**src/rtl/cic_pkg.sv**
```systemverilog
// CIC shared package: default widths, counter-width helper and settle-count derivation.
// Used by the integrator, down-sampler and comb sections.
// Contents: CIC_DATA_WIDTH, CIC_NR_STAGES, CIC_DIFF_DELAY, clog2(), settle_count().
package cic_pkg;

  // Default data width shared by every CIC section; samples are two's-complement signed.
  localparam int unsigned CIC_DATA_WIDTH = 16;
  localparam int unsigned CIC_NR_STAGES  = 3;
  localparam int unsigned CIC_DIFF_DELAY = 1;

  // Number of bits needed to index 'value' distinct states (ceil(log2(value))).
  function automatic int unsigned clog2(input int unsigned value);
    int unsigned r;
    r = 0;
    for (int i = 0; i < 32; i++) begin
      if ((64'(1) << i) < 64'(value)) r = i + 1;
    end
    return r;
  endfunction

  // Enables needed before every stage register and every delay-line tap has seen real data.
  function automatic int unsigned settle_count(input int unsigned nr_stages,
                                               input int unsigned diff_delay);
    return nr_stages * (diff_delay + 1);
  endfunction

endpackage

```
**src/rtl/cic_comb_chain_if.sv**
```systemverilog
// Decimated-rate sample bus between the CIC down-sampler and the comb chain.
// Master drives i_ena/i_data and observes o_data/o_valid/o_settled; slave is the comb chain.
// No backpressure: i_ena is a strobe the comb chain must always accept.
interface cic_comb_chain_if
  import cic_pkg::*;
#(
  parameter int unsigned gp_data_width = CIC_DATA_WIDTH
);
  logic                            i_ena;
  logic signed [gp_data_width-1:0] i_data;
  logic signed [gp_data_width-1:0] o_data;
  logic                            o_valid;
  logic                            o_settled;

  modport master (
    output i_ena, i_data,
    input  o_data, o_valid, o_settled
  );

  modport slave (
    input  i_ena, i_data,
    output o_data, o_valid, o_settled
  );
endinterface

```
**src/rtl/cic_comb_stage.sv**
```systemverilog
// One CIC comb: y[n] = x[n] - x[n-M], M-deep enabled delay line plus registered subtractor.
// Latency: one enable (output register). Backpressure: none, advances only on i_ena.
// Ports: i_clk, i_rst_an (async active-low), i_ena, i_x (stage input), o_y (registered output).
module cic_comb_stage
  import cic_pkg::*;
#(
  parameter int unsigned gp_data_width = CIC_DATA_WIDTH,
  parameter int unsigned gp_diff_delay = CIC_DIFF_DELAY
) (
  input  logic                            i_clk,
  input  logic                            i_rst_an,
  input  logic                            i_ena,
  input  logic signed [gp_data_width-1:0] i_x,
  output logic signed [gp_data_width-1:0] o_y
);

  logic [gp_diff_delay-1:0][gp_data_width-1:0] dly_q;
  logic signed [gp_data_width-1:0]             y_q;
  logic signed [gp_data_width-1:0]             y_d;

  // Same-width subtraction: wraps modulo 2^W; integrators already absorbed the growth.
  always_comb begin
    y_d = i_x - $signed(dly_q[gp_diff_delay-1]);
  end

  always_ff @(posedge i_clk or negedge i_rst_an) begin
    if (!i_rst_an) begin
      y_q   <= '0;
      dly_q <= '0;
    end else if (i_ena) begin
      y_q      <= y_d;
      dly_q[0] <= i_x;
      for (int i = 1; i < int'(gp_diff_delay); i++) begin
        dly_q[i] <= dly_q[i-1];
      end
    end
  end

  assign o_y = y_q;

endmodule

```
**src/rtl/cic_comb_chain.sv**
```systemverilog
// CIC decimator comb section: N cascaded registered combs at the decimated rate.
// Latency: sample at enable #n appears on o_data after enable #(n+N-1); o_valid one cycle after each enable.
// Backpressure: none; i_ena strobes are always consumed, idle cycles freeze all state.
// Ports: i_clk, i_rst_an (async active-low), bus (slave: i_ena, i_data in; o_data, o_valid, o_settled out).
module cic_comb_chain
  import cic_pkg::*;
#(
  parameter int unsigned gp_data_width = CIC_DATA_WIDTH,
  parameter int unsigned gp_nr_stages  = CIC_NR_STAGES,
  parameter int unsigned gp_diff_delay = CIC_DIFF_DELAY
) (
  input  logic             i_clk,
  input  logic             i_rst_an,
  cic_comb_chain_if.slave  bus
);

  localparam int unsigned SettleCnt = settle_count(gp_nr_stages, gp_diff_delay);
  localparam int unsigned CntW      = clog2(SettleCnt + 1);

  // stage_x[k] is the input of stage k; stage_x[N] is the last stage register.
  logic [gp_nr_stages:0][gp_data_width-1:0] stage_x;

  assign stage_x[0] = bus.i_data;

  for (genvar k = 0; k < int'(gp_nr_stages); k++) begin : g_stage
    cic_comb_stage #(
      .gp_data_width (gp_data_width),
      .gp_diff_delay (gp_diff_delay)
    ) u_stage (
      .i_clk    (i_clk),
      .i_rst_an (i_rst_an),
      .i_ena    (bus.i_ena),
      .i_x      (stage_x[k]),
      .o_y      (stage_x[k+1])
    );
  end

  assign bus.o_data = stage_x[gp_nr_stages];

  logic            valid_q;
  logic [CntW-1:0] cnt_q;
  logic [CntW-1:0] cnt_d;
  logic            settled_q;
  logic            settled_d;

  // Counter saturates at C; settled looks at the next count so it rises with the C-th enable.
  always_comb begin
    cnt_d     = cnt_q;
    settled_d = settled_q;
    if (bus.i_ena && (cnt_q != CntW'(SettleCnt))) begin
      cnt_d = cnt_q + CntW'(1);
    end
    if (cnt_d == CntW'(SettleCnt)) begin
      settled_d = 1'b1;
    end
  end

  always_ff @(posedge i_clk or negedge i_rst_an) begin
    if (!i_rst_an) begin
      valid_q   <= 1'b0;
      cnt_q     <= '0;
      settled_q <= 1'b0;
    end else begin
      valid_q   <= bus.i_ena;
      cnt_q     <= cnt_d;
      settled_q <= settled_d;
    end
  end

  assign bus.o_valid   = valid_q;
  assign bus.o_settled = settled_q;

endmodule

```
**src/flat_wrapper.sv**
```systemverilog
// flat-port wrapper written by rule: the top's interface ports become plain ports
module cic_comb_chain_flat import cic_pkg::*;
#(
  parameter int unsigned gp_data_width = CIC_DATA_WIDTH,
  parameter int unsigned gp_nr_stages  = CIC_NR_STAGES,
  parameter int unsigned gp_diff_delay = CIC_DIFF_DELAY
)
  (i_clk, i_rst_an, bus_i_ena, bus_i_data, bus_o_data, bus_o_valid, bus_o_settled);
  cic_comb_chain_if #(.gp_data_width(gp_data_width)) bus_i ();
  input  logic i_clk;
  input  logic i_rst_an;
  input wire logic [$bits(bus_i.i_ena)-1:0] bus_i_ena;
  input wire logic [$bits(bus_i.i_data)-1:0] bus_i_data;
  output wire logic [$bits(bus_i.o_data)-1:0] bus_o_data;
  output wire logic [$bits(bus_i.o_valid)-1:0] bus_o_valid;
  output wire logic [$bits(bus_i.o_settled)-1:0] bus_o_settled;
  assign bus_i.i_ena = bus_i_ena;
  assign bus_i.i_data = bus_i_data;
  assign bus_o_data = bus_i.o_data;
  assign bus_o_valid = bus_i.o_valid;
  assign bus_o_settled = bus_i.o_settled;
  cic_comb_chain #(.gp_data_width(gp_data_width), .gp_nr_stages(gp_nr_stages), .gp_diff_delay(gp_diff_delay)) u_core (.i_clk(i_clk), .i_rst_an(i_rst_an), .bus(bus_i));
endmodule
```
**config.mk**
```make
export PLATFORM = asap7
export DESIGN_NAME = cic_comb_chain_flat
export DESIGN_NICKNAME = d
export VERILOG_FILES = /design/src/rtl/cic_pkg.sv /design/src/rtl/cic_comb_chain_if.sv /design/src/rtl/cic_comb_stage.sv /design/src/rtl/cic_comb_chain.sv /design/src/flat_wrapper.sv
export SDC_FILE = /design/constraint.sdc
export NUM_CORES = 1
export LEC_CHECK = 0
export ABC_AREA = 1
export BUFFER_PORTS_ARGS = -buffer_cell BUFx2_ASAP7_75t_R
export CORE_UTILIZATION = 30
export CORNER = WC
export DETAILED_ROUTE_END_ITERATION = 10
export HOLD_SLACK_MARGIN = 8.0
export PLACE_DENSITY = 0.45
export SLEW_MARGIN = 20
export SYNTH_ARGS = -nofsm -noshare
export SYNTH_HDL_FRONTEND = slang
export SYNTH_SLANG_ARGS = --single-unit
```
**constraint.sdc**
```tcl
# times in ps, capacitances in fF
create_clock -name i_clk -period 420 [get_ports i_clk]
set_input_delay 0 -clock i_clk [delete_from_list [all_inputs] [get_ports i_clk]]
set_output_delay 0 -clock i_clk [all_outputs]
set_load 3 [all_outputs]
```
Word-level counts from Yosys, hierarchy flattened. Index checks and enable logic that the tools add are counted.

Bits in registers: 101. Bits of input ports: 19. Logic and storage cells: 17.

Add/sub/neg operators: 4. Equality and inequality tests: 2. Muxes and demuxes: 1. Reductions and logical operators: 1.

Operators by type and width (count): subtractor 16 bit (3); adder 3 x 1 -> 3 bit, second input constant (1); equality test 3 bit, second input constant (1); two-way mux 3 bit (1); inequality test 3 bit, second input constant (1); logical AND 1 bit (1).

Longest topological paths before layout. Gate-level depths: netlist (run 1).

Depth in word-level cells: 4. Gate-level depth with buffers: 9. Depth with buffers taken out: 9.

Cells and area by module. A second synthesis (run 1) with hierarchy kept.

Cell total of the unflattened synthesis: 887. Area, all modules: 116.713 µm².

By module, submodules not included: cic_comb_stage (instances 3, cells an instance 289, area an instance 37.806 µm²); cic_comb_chain (instances 1, cells an instance 20, area an instance 3.295 µm²).

Worst setup path before layout (run 1). Ideal clock, no wire load.

Path kind: flip-flop to flip-flop. Start: register u_core.g_stage[0].u_stage.dly_q[1] (netlist bit). End: register u_core.g_stage[0].u_stage.y_q[8]. Data arrival time: 385.3 ps. Required time: 386.0 ps. Slack: 0.7 ps. Stages on the path, launching flop included: 8. Period minus slack after synthesis: 419.3 ps. Cell sequence: DFFASRHQNx1 > INVx1 > FAx1 > NAND2x1 > AOI21x1 > AO21x1 > XOR2x2 > AO21x2.

Longest elaborated chain between the ends: 1.

Ends and longest elaborated chain: from (decl) (RTL line cic_comb_stage.sv:17) `logic [gp_diff_delay-1:0][gp_data_width-1:0] dly_q;`; from (signal, indexed assignment) (RTL line cic_comb_stage.sv:34) `dly_q[i] <= dly_q[i-1];`; subtractor 16 bit (RTL line cic_comb_stage.sv:23) `y_d = i_x - $signed(dly_q[gp_diff_delay-1]);`; to (signal assigned) (RTL line cic_comb_stage.sv:31) `y_q <= y_d;`; to (decl) (RTL line cic_comb_stage.sv:18) `logic signed [gp_data_width-1:0] y_q;`.

No other way between the ends. A chain may end at the register's enable or synchronous reset.

Worst setup path after layout (run 1).
Start: register u_core.g_stage[1].u_stage.y_q[5]. End: register u_core.g_stage[2].u_stage.y_q[12].

Longest elaborated chain between the ends: 1.

Ends and longest elaborated chain (RTL line): from (decl) (cic_comb_stage.sv:18); from (signal assigned) (cic_comb_stage.sv:31); subtractor 16 bit (cic_comb_stage.sv:23); to (signal assigned) (cic_comb_stage.sv:31); to (decl) (cic_comb_stage.sv:18).

No other way between the ends.

==> flow_summary.ini, run 1 <==
[timing]
fin_tns_setup_ps = 0
max_freq_ghz = 2.39
setup_viol = 0
fin_crit_ps = 419
fin_hold_ws_ps = 26.9
hold_viol = 0
slew_headroom = 0.415
rsz0062_at_grt = yes
slew_viol_final = 0
post-route-period-util = 0.997
fin_skew_ps = 9.08
layout_setup_ws_ps = 1.33
worstMarginPinSlew_ps = 187

[floorplanning]
die_h_um = 21.3
dieArea_sq_um = 452
row_count = 71
core-area_sq_um = 369
start_util = 0.302
pin_count = 37
dieWidth_um = 21.3

[critical_path]
worst-path-stages = 10
rr_startpoint = u_core.g_stage[1].u_stage.o_y[5]
r2r-end = u_core.g_stage[2].u_stage.o_y[12]
rrSetupSlack_ps = 1
path_class = reg -> reg
setup.worst_path.start_class = flop
crit_chain = INVx2 > NAND2x1 > AOI21x1 > BUFx3 > AOI21x1 > OAI21x1 > INVx1 > NAND2x1 > XOR2x2 > AOI21x1
r2r_cells = 10
cp-end-kind = flop
path_common_cell = AOI21x1
critPathLaunch = u_core.g_stage[1].u_stage.o_y[5]
path_buf_inv = 3
critical_path.endpoint = u_core.g_stage[2].u_stage.o_y[12]
slowest_delay_ps = 121
cpMaxStageDelayCell = DFFASRHQNx1
cp_top_family = flip-flops
critical_path.max_fanout = 3
cp.required_ps = 493
arrival_ps = 491

[yosys]
synth_cells = 853
synth.cell_area_sq_um = 111
synth_fa_ha_area_frac = 0.00550
seq_area_frac_synth = 0.344
yosys_warnings = 1
synth_compound_area_frac = 0.226
avgSynthCellArea_sq_um = 0.130
synth_area_leaders = DFFASRHQNx1 (34%), NOR2x1 (12%), AOI21x1 (8.6%)
yosysTopAreaCellShare = 0.344
synth-seq-cells = 101
synth-xor-area-share = 0.113
synth_comb_area_leader = simple AND/OR/NAND/NOR gates
yosys.cell_types.count = 28
yosys.area.top_type = DFFASRHQNx1
synth-simple-area-share = 0.251

[cts]
cts-buffers-inserted = 9
clockBufferDepth = 2
path_clk_slew_ps = 52
cts_tree = built
worstSkewPairLatency_ps = 106
htreeDepth = 3
cts_num_sinks = 101
clockRootBuffer = BUFx4

[min_path]
hold_class = in -> reg

[route]
ant_nets = 0
drt_wl_total_mm = 2.06
vias_per_cell = 5.63
wl_per_cell_um = 1.58
firstDrtPassIters = 3
drtIter0Drc = 106
vias = 7316
drc_errors = 0

[status]
status = complete, no violations

[placed_design]
gp_congestion = 0.520
placed_area_sq_um = 127
place_inst = 1188
port_buffers = 36
place_hpwl_mm = 1.57
preCtsSetupSlack_ps = 3.63

[global_routing]
grt_max_degree = 54
grt_pass1_vias = 6998
grt_use_total = 0.0582
grt_pass1_wl_mm = 3.40
grt_overflow = 0

[pwr]
p_per_area_mw_per_mm2 = 10300
p_leak_nw = 1200
ir_worst_vdd_mv = 2.46
total_power_mw = 1.41

[flow_run]
maxCapViolations = 0

[finish]
nets = 1175
mostFrequentLayoutCells = BUFx2 (192), NOR2x1 (156), NAND2x1 (104)
layout_commonest_cell = BUFx2
utilization = 0.371
fin_cells = 1300
area_delta_synth_final_pct = 23.0
design_area_sq_um = 137
diodes = 0
drive_above_1_share = 0.306
logic make-up (layout without fill, tap and decap cells):
kind of cell,count (synthesis),in the layout
and+or+nand+nor,304,304
AOI/OAI and AO/OA,231,231
buffers and inverters,135,340
DFF,101,101
xor gates and xnor gates,78,78
adders and majority gates,3,3
other,1,101
timing repair:
action,4_1_cts,5_1_grt
endpoints found under the hold margin,106,0
setup buffers,4,19
pin swaps,0,22
hold buffers,73,0
setup endpoints to repair,8,25
synth_stat cells:
cell,instances
OAI21x1,51
AOI22x1,1
OAI22x1,5
NOR2x1,159
BUFx2,19
NOR3x1,2
OR4x1,1
OR2x2,2
NAND2x1,108
AO21x2,1
AND2x2,13
FAx1,3
AOI21x1,82
XNOR2x2,21
NAND2x2,5
OA21x2,7
DFFASRHQNx1,101
NAND3x1,6
INVx2,8
AOI211x1,7
INVx1,106
XOR2x2,53
TIEHIx1,1
XOR2x1,2
AO21x1,77
NOR2x2,8
BUFx3,2
XNOR2x1,2
layout make-up:
class                   instances  area (sq um)
multi-input cells             616          66.7
inverters                     114          5.15
repair buffers                210          15.9
clock inverters                 5          1.01
tie cells                     101          4.42
well taps                     142          4.14
fillers                      1942           232
flip-flops and latches        101          38.3
clock buffers                  11          1.33
registers in the layout, summed over array words and instances, names as in the netlist:
name / cells
u_core.g_stage.u_stage.dly_q: 48
u_core.g_stage.u_stage.o_y: 48
u_core.cnt_q: 3
u_core.bus.o_settled: 1
u_core.bus.o_valid: 1
metal layers:
| layer | up-vias | GRT usage | wire length [um] | part of all wire |
|---|---|---|---|---|
| M2 | 4007 | 0.130 | 874 | 0.43 |
| M7 | - | 0 | 0 | 0 |
| M5 | 0 | 0.0107 | 30 | 0.015 |
| M3 | 119 | 0.124 | 1070 | 0.52 |
| M6 | 0 | 0 | 0 | 0 |
| M1 | 3167 | - | - | - |
| M4 | 23 | 0.0180 | 80 | 0.039 |
worst reg2reg max path, stage by stage, from the launching register on:
cell and delay [ps]:
DFFASRHQNx1 121, INVx2 30, NAND2x1 25, AOI21x1 36
BUFx3 37, AOI21x1 20, OAI21x1 21, INVx1 16
NAND2x1 17, XOR2x2 44, AOI21x1 17
report_power, final:
| group | leakage [nW] | internal, mW | switching (mW) |
|---|---|---|---|
| clock network | 33.6 | 0.0537 | 0.0853 |
| registers | 239 | 0.293 | 0.0530 |
| logic | 925 | 0.415 | 0.507 |
worst min path at each step:
stage	start	endpoint	depth (start not counted)
after floorplan	i_rst_an	u_core.bus.o_settled	0
after global placement	bus_i_ena	u_core.bus.o_valid	1
after detailed placement	bus_i_ena	u_core.bus.o_valid	1
after CTS	bus_i_ena	u_core.g_stage[1].u_stage.o_y[15]	6
after global routing	bus_i_ena	u_core.g_stage[2].u_stage.dly_q[14]	6
final	bus_i_ena	u_core.g_stage[2].u_stage.dly_q[14]	6
Power figures use the tool's default switching activity.
==> run 2: changes to the inputs <==
PLACE_DENSITY = 0.43   (was 0.45)
SETUP_SLACK_MARGIN = 30.0   (was default)
clock period = 415 ps   (was 420 ps; I/O delays follow)
==> run 2 against run 1 <==
The flow now finishes with violations (negative setup slack). Utilization rose by 0.73 points. Highest routed layer unchanged. Sequential share of layout area fell by 0.54 points. Die area unchanged. Largest power group unchanged. Largest cell class unchanged. Setup slack got worse by 3.3 ps. Global-route usage up 0.20 points. Register-to-register slack worse by 3 ps. Final area rose by 2.0%. Critical path type unchanged.
==> flow_summary.ini, run 2 (synthesized netlist as in run 1, its figures left out) <==
[status]
status = finished, violations left
violations = negative setup slack

[timing]
slew_viol_final = 0
fin_hold_ws_ps = 22.3
layout_setup_ws_ps = -1.98
fin_crit_ps = 417
fin_tns_setup_ps = -5.07
max_freq_ghz = 2.40
post-route-period-util = 1.00
rsz0062_at_grt = yes
setup_viol = 4
hold_viol = 0
fin_skew_ps = 7.29
worstMarginPinSlew_ps = 146
slew_headroom = 0.543

[critical_path]
cpMaxStageDelayCell = DFFASRHQNx1
crit_chain = INVx2 > NOR2x2 > FAx1 > NAND2x1 > AOI21x1 > NAND3x1 > NAND2x1 > XOR2x2 > AOI21x1
critical_path.max_fanout = 3
arrival_ps = 490
slowest_delay_ps = 100
setup.worst_path.start_class = flop
cp.required_ps = 488
cp-end-kind = flop
path_class = reg -> reg

[route]
drc_errors = 0
vias_per_cell = 5.58
vias = 7450
ant_nets = 0
wl_per_cell_um = 1.56
drtIter0Drc = 107
firstDrtPassIters = 3
drt_wl_total_mm = 2.09

[finish]
area_delta_synth_final_pct = 25.4
layout_commonest_cell = BUFx2
multi_input_area_sq_um = 66.9
diodes = 0
n_fill_cell = 1997
utilization = 0.379
regArea_sq_um = 38.3
mostFrequentLayoutCells = BUFx2 (214), NOR2x1 (154), INVx1 (102), NAND2x1 (102)
drive_above_1_share = 0.331
nets = 1211

[placed_design]
gp_congestion = 0.512
preCtsSetupSlack_ps = -5.41
place_hpwl_mm = 1.59
port_buffers = 36

[global_routing]
grt_use_total = 0.0601
grt_pass1_vias = 7284
grt_overflow = 0
grt_pass1_wl_mm = 3.51
grt_max_degree = 47

[pwr]
ir_worst_vdd_mv = 3.03
total_power_mw = 1.47
p_per_area_mw_per_mm2 = 10500
p_leak_nw = 1250

[min_path]
hold_class = in -> async

[cts]
clockBufferDepth = 2
cts-buffers-inserted = 9
cts_tree = built
clockRootBuffer = BUFx4
worstSkewPairLatency_ps = 102
path_clk_slew_ps = 47
cts_num_sinks = 101
htreeDepth = 3

[floorplanning]
dieArea_sq_um = 452
dieWidth_um = 21.3
die_h_um = 21.3
start_util = 0.302
core-area_sq_um = 369
pin_count = 37
row_count = 71

[flow_run]
maxCapViolations = 0
run 2: final cells by class:
class	instances	share of cell area
Multi-Input combinational cell	616	0.479
Sequential cell	101	0.274
Timing Repair Buffer	246	0.136
Inverter	114	0.0370
Tie cell	101	0.0316
Tap cell	142	0.0297
Clock buffer	12	0.00982
Clock inverter	4	0.00261
run 2: final timing paths:
path / cells after the start / end / start / slack, ps
max: 9 / u_core.g_stage[2].u_stage.o_y[12] / u_core.g_stage[1].u_stage.o_y[0] / -2
min: 6 / u_core.g_stage[2].u_stage.o_y[6] / i_rst_an / 22
max reg2reg: 9 / u_core.g_stage[2].u_stage.o_y[12] / u_core.g_stage[1].u_stage.o_y[0] / -2
min reg2reg: 1 / u_core.bus.o_settled / u_core.bus.o_settled / 81
max in group asynchronous: 7 / u_core.g_stage[0].u_stage.dly_q[2] / i_rst_an / 284
min in group i_clk: 6 / u_core.g_stage[0].u_stage.dly_q[15] / bus_i_data[15] / 31
run 2: per-layer routing:
| metal | up-vias | share of wire | global-route usage | routed length (um) |
|---|---|---|---|---|
| M5 | 0 | 0.015 | 0.0141 | 31 |
| M7 | - | 0 | 0 | 0 |
| M2 | 4087 | 0.42 | 0.135 | 884 |
| M1 | 3238 | - | - | - |
| M3 | 104 | 0.53 | 0.128 | 1110 |
| M6 | 0 | 0 | 0 | 0 |
| M4 | 21 | 0.030 | 0.0143 | 63 |
run 2: through the flow:
stage               cell area (sq um)  cells
global route                      140   1336
CTS                               139   1325
global placement                  128   1203
finish                            140   1336
detailed placement                128   1203
floorplan                         116    953
run 2: critical path: cells and delay by family, from the launching register on:
kind                     cells  cell delay [ps]
adder cells (fa/ha/maj)      1               64
XOR/XNOR                     1               47
buffers and inverters        1               24
AO/OA/AOI/OAI                2               54
AND/OR/NAND/NOR              4               98
flip-flops                   1              100
run 2: power breakdown:
| part | leakage (nW) | switching [mW] | total [mW] | internal (mW) |
|---|---|---|---|---|
| combinational | 979 | 0.528 | 0.991 | 0.462 |
| clock | 29.3 | 0.0796 | 0.131 | 0.0510 |
| sequential | 239 | 0.0538 | 0.351 | 0.297 |
| total | 1250 | 0.661 | 1.47 | 0.810 |
run 2: timing repair:
action                     CTS  global route
gates cloned                 0             0
setup buffers               33            10
hold endpoints to repair    98             1
hold buffers                73             1
pin swaps                   39            24
setup endpoints to repair   34            35
==> run 3: changes to the inputs <==
ABC_AREA = default   (was 1)
==> run 3 against run 2 <==
The run still ends with negative setup slack unresolved. Die area down 11%. Clock power up 3%. Non-clock buffer count up 45. Sequential cell count unchanged. Cell count down 9.8%. Worst hold slack worse by 14 ps. Power down 7.2%. Maximum frequency down 17%. Count of clock-buffer cells in the layout up 3.
==> flow_summary.ini, run 3 <==
[status]
status = finished, violations left
violations = negative setup slack

[yosys]
synth_area_leaders = DFFASRHQNx1 (39%), XNOR2x2 (7.2%), AO21x1 (6.2%)
synth-async-reset-ratio = 1.00
avgSynthCellArea_sq_um = 0.142
yosys_warnings = 1
yosysTopAreaCellShare = 0.390
synthMostInstantiatedCell = DFFASRHQNx1
synth-seq-cells = 101
seq_area_frac_synth = 0.390
synth_flop_cell = DFFASRHQNx1
synth_cells = 691
synth.cell_area_sq_um = 98.1
synth_common_cells = DFFASRHQNx1 (101), AO21x1 (70), INVx1 (69), NAND2x1 (58)
yosys.area.top_type = DFFASRHQNx1
yosys.cell_types.count = 37

[critical_path]
setup.worst_path.start_class = flop
cp_top_family = compound AO/OA/AOI/OAI gates
path_buf_inv = 1
slowest_delay_ps = 99
r2r-end = u_core.g_stage[2].u_stage.o_y[10]
critical_path.max_fanout = 5
path_class = reg -> reg
cp-end-kind = flop
cp.required_ps = 488
arrival_ps = 575
crit_chain = INVx1 > AND2x2 > FAx1 > AO21x1 > OA211x2 > OA211x2 > AO21x2 > XOR2x2 > AO21x1
rr_startpoint = u_core.g_stage[2].u_stage.dly_q[0]
cpMaxStageDelayCell = DFFASRHQNx1
r2r_cells = 9
rrSetupSlack_ps = -87

[route]
vias = 7197
dr_wl_m3_um = 974
wl_m2_um = 847
wl_m4_um = 70
drt_wl_total_mm = 1.94
wl_per_cell_um = 1.61
ant_nets = 0
vias_per_cell = 5.97
drc_errors = 0
firstDrtPassIters = 4
drtIter0Drc = 82

[floorplanning]
row_count = 66
start_util = 0.305
core-area_sq_um = 321
pin_count = 37
die_h_um = 20.1
dieWidth_um = 20.1
dieArea_sq_um = 403

[pwr]
seq_power_share = 0.273
pwr-share-clk = 0.099
power_frac_comb = 0.628
p_switching_uw = 482
ir_worst_vdd_mv = 3.04
switching_share = 0.353
p_leak_nw = 1220
intPower_uw = 883
p_per_area_mw_per_mm2 = 10600

[timing]
slew_headroom = 0.382
fin_skew_ps = 7.67
max_freq_ghz = 1.99
post-route-period-util = 1.21
rsz0062_at_grt = yes
hold_viol = 0
fin_tns_setup_ps = -1647
worstMarginPinSlew_ps = 198
setup_viol = 33
slew_viol_final = 0
fin_hold_ws_ps = 8.73
layout_setup_ws_ps = -87.1
fin_crit_ps = 502

[placed_design]
place_hpwl_mm = 1.39
place_inst = 1100
gp_congestion = 0.522
port_buffers = 36

[flow_run]
maxCapViolations = 0

[global_routing]
grt_max_degree = 76
grt_use_total = 0.0604
grt_pass1_vias = 6917
grt_overflow = 0
grt_pass1_wl_mm = 3.24

[finish]
fin_cells = 1205
utilization = 0.401
nets = 1091
layout_commonest_cell = BUFx2
n_fill_cell = 1655
mostFrequentLayoutCells = BUFx2 (248), DFFASRHQNx1 (101), TIEHIx1 (101)
diodes = 0
drive_above_1_share = 0.511
area_delta_synth_final_pct = 31.3

[cts]
cts_num_sinks = 101
clockBufferDepth = 2
htreeDepth = 3
cts_tree = built
clockRootBuffer = BUFx4
worstSkewPairLatency_ps = 100
path_clk_slew_ps = 45
cts-buffers-inserted = 9

[min_path]
hold_class = in -> async
## run 3: changes by cell type in the layout (fill, tap and decap cells not counted), sizes merged, moves of 46 or more
cell / before / now
INV: 118 / 69
AOI21: 82 / 13
NAND2: 113 / 58
BUF: 258 / 306
OA21: 7 / 53
NOR2: 167 / 36
## run 3: how the worst max path moves through the flow
stage	start	end	slack, ps	cells past startpoint
after floorplan	u_core.g_stage[0].u_stage.dly_q[0]	u_core.g_stage[0].u_stage.o_y[14]	-91	9
after global placement	u_core.g_stage[2].u_stage.dly_q[0]	u_core.g_stage[2].u_stage.o_y[10]	-84	9
after detailed placement	u_core.g_stage[0].u_stage.dly_q[0]	u_core.g_stage[0].u_stage.o_y[15]	-87	8
after CTS	u_core.g_stage[2].u_stage.dly_q[0]	u_core.g_stage[2].u_stage.o_y[10]	-90	9
after global routing	u_core.g_stage[2].u_stage.dly_q[0]	u_core.g_stage[2].u_stage.o_y[10]	-102	9
final	u_core.g_stage[2].u_stage.dly_q[0]	u_core.g_stage[2].u_stage.o_y[10]	-87	9
## run 3: power by group through the flow
stage	logic, mW	registers [mW]	clock network [mW]
after global routing	0.905	0.379	0.147
after floorplan	0.604	0.388	0
after global placement	0.821	0.379	0
after detailed placement	0.824	0.380	0
after CTS	0.849	0.374	0.140
final	0.858	0.373	0.135
## run 3: worst register-to-register path, stage delays in order, from the launching register on
cell,delay [ps]
DFFASRHQNx1,99
INVx1,24
AND2x2,37
FAx1,33
AO21x1,40
OA211x2,57
OA211x2,55
AO21x2,52
XOR2x2,53
AO21x1,27
## run 3: logic make-up after synthesis
kind of cell,Yosys count,share of synthesized area
AO/OA/AOI/OAI,210,0.237
XOR/XNOR,75,0.123
adder cells (fa/ha/maj),16,0.0236
buffers and inverters,93,0.0493
flip-flops,101,0.390
other,1,0.000446
AND/OR/NAND/NOR,195,0.177
## run 3: metal layers
layer	global-route usage	part of all wire	vias up
M5	0.0171	0.020	3
M1	-	-	2990
M2	0.138	0.44	4035
M7	0	0	-
M4	0.0129	0.036	31
M6	0	0.0021	0
M3	0.125	0.50	138
## run 3: final cells by class
class	count	area, sq um	share of cell area
clock buffer	15	1.79	0.0139
multi-input combinational	496	55.0	0.427
tap	132	3.85	0.0299
inverter	69	3.09	0.0240
timing repair buffer	291	22.4	0.174
tie	101	4.42	0.0343
sequential	101	38.3	0.297
## run 3: stage by stage
stage	area (sq um)	power [mW]	worst slack [ps]
after floorplan	103	0.991	-90.8
after global placement	120	1.20	-84.3
after detailed placement	120	1.20	-87.4
after CTS	127	1.36	-89.9
after global routing	129	1.43	-102
final	129	1.37	-87.1
## run 3: what timing repair did
item,in CTS,in global routing
resized for setup,12,17
setup endpoints to repair,36,40
setup buffers,11,12
hold buffers,66,0
endpoints found under the hold margin,96,0
pin swaps,26,23
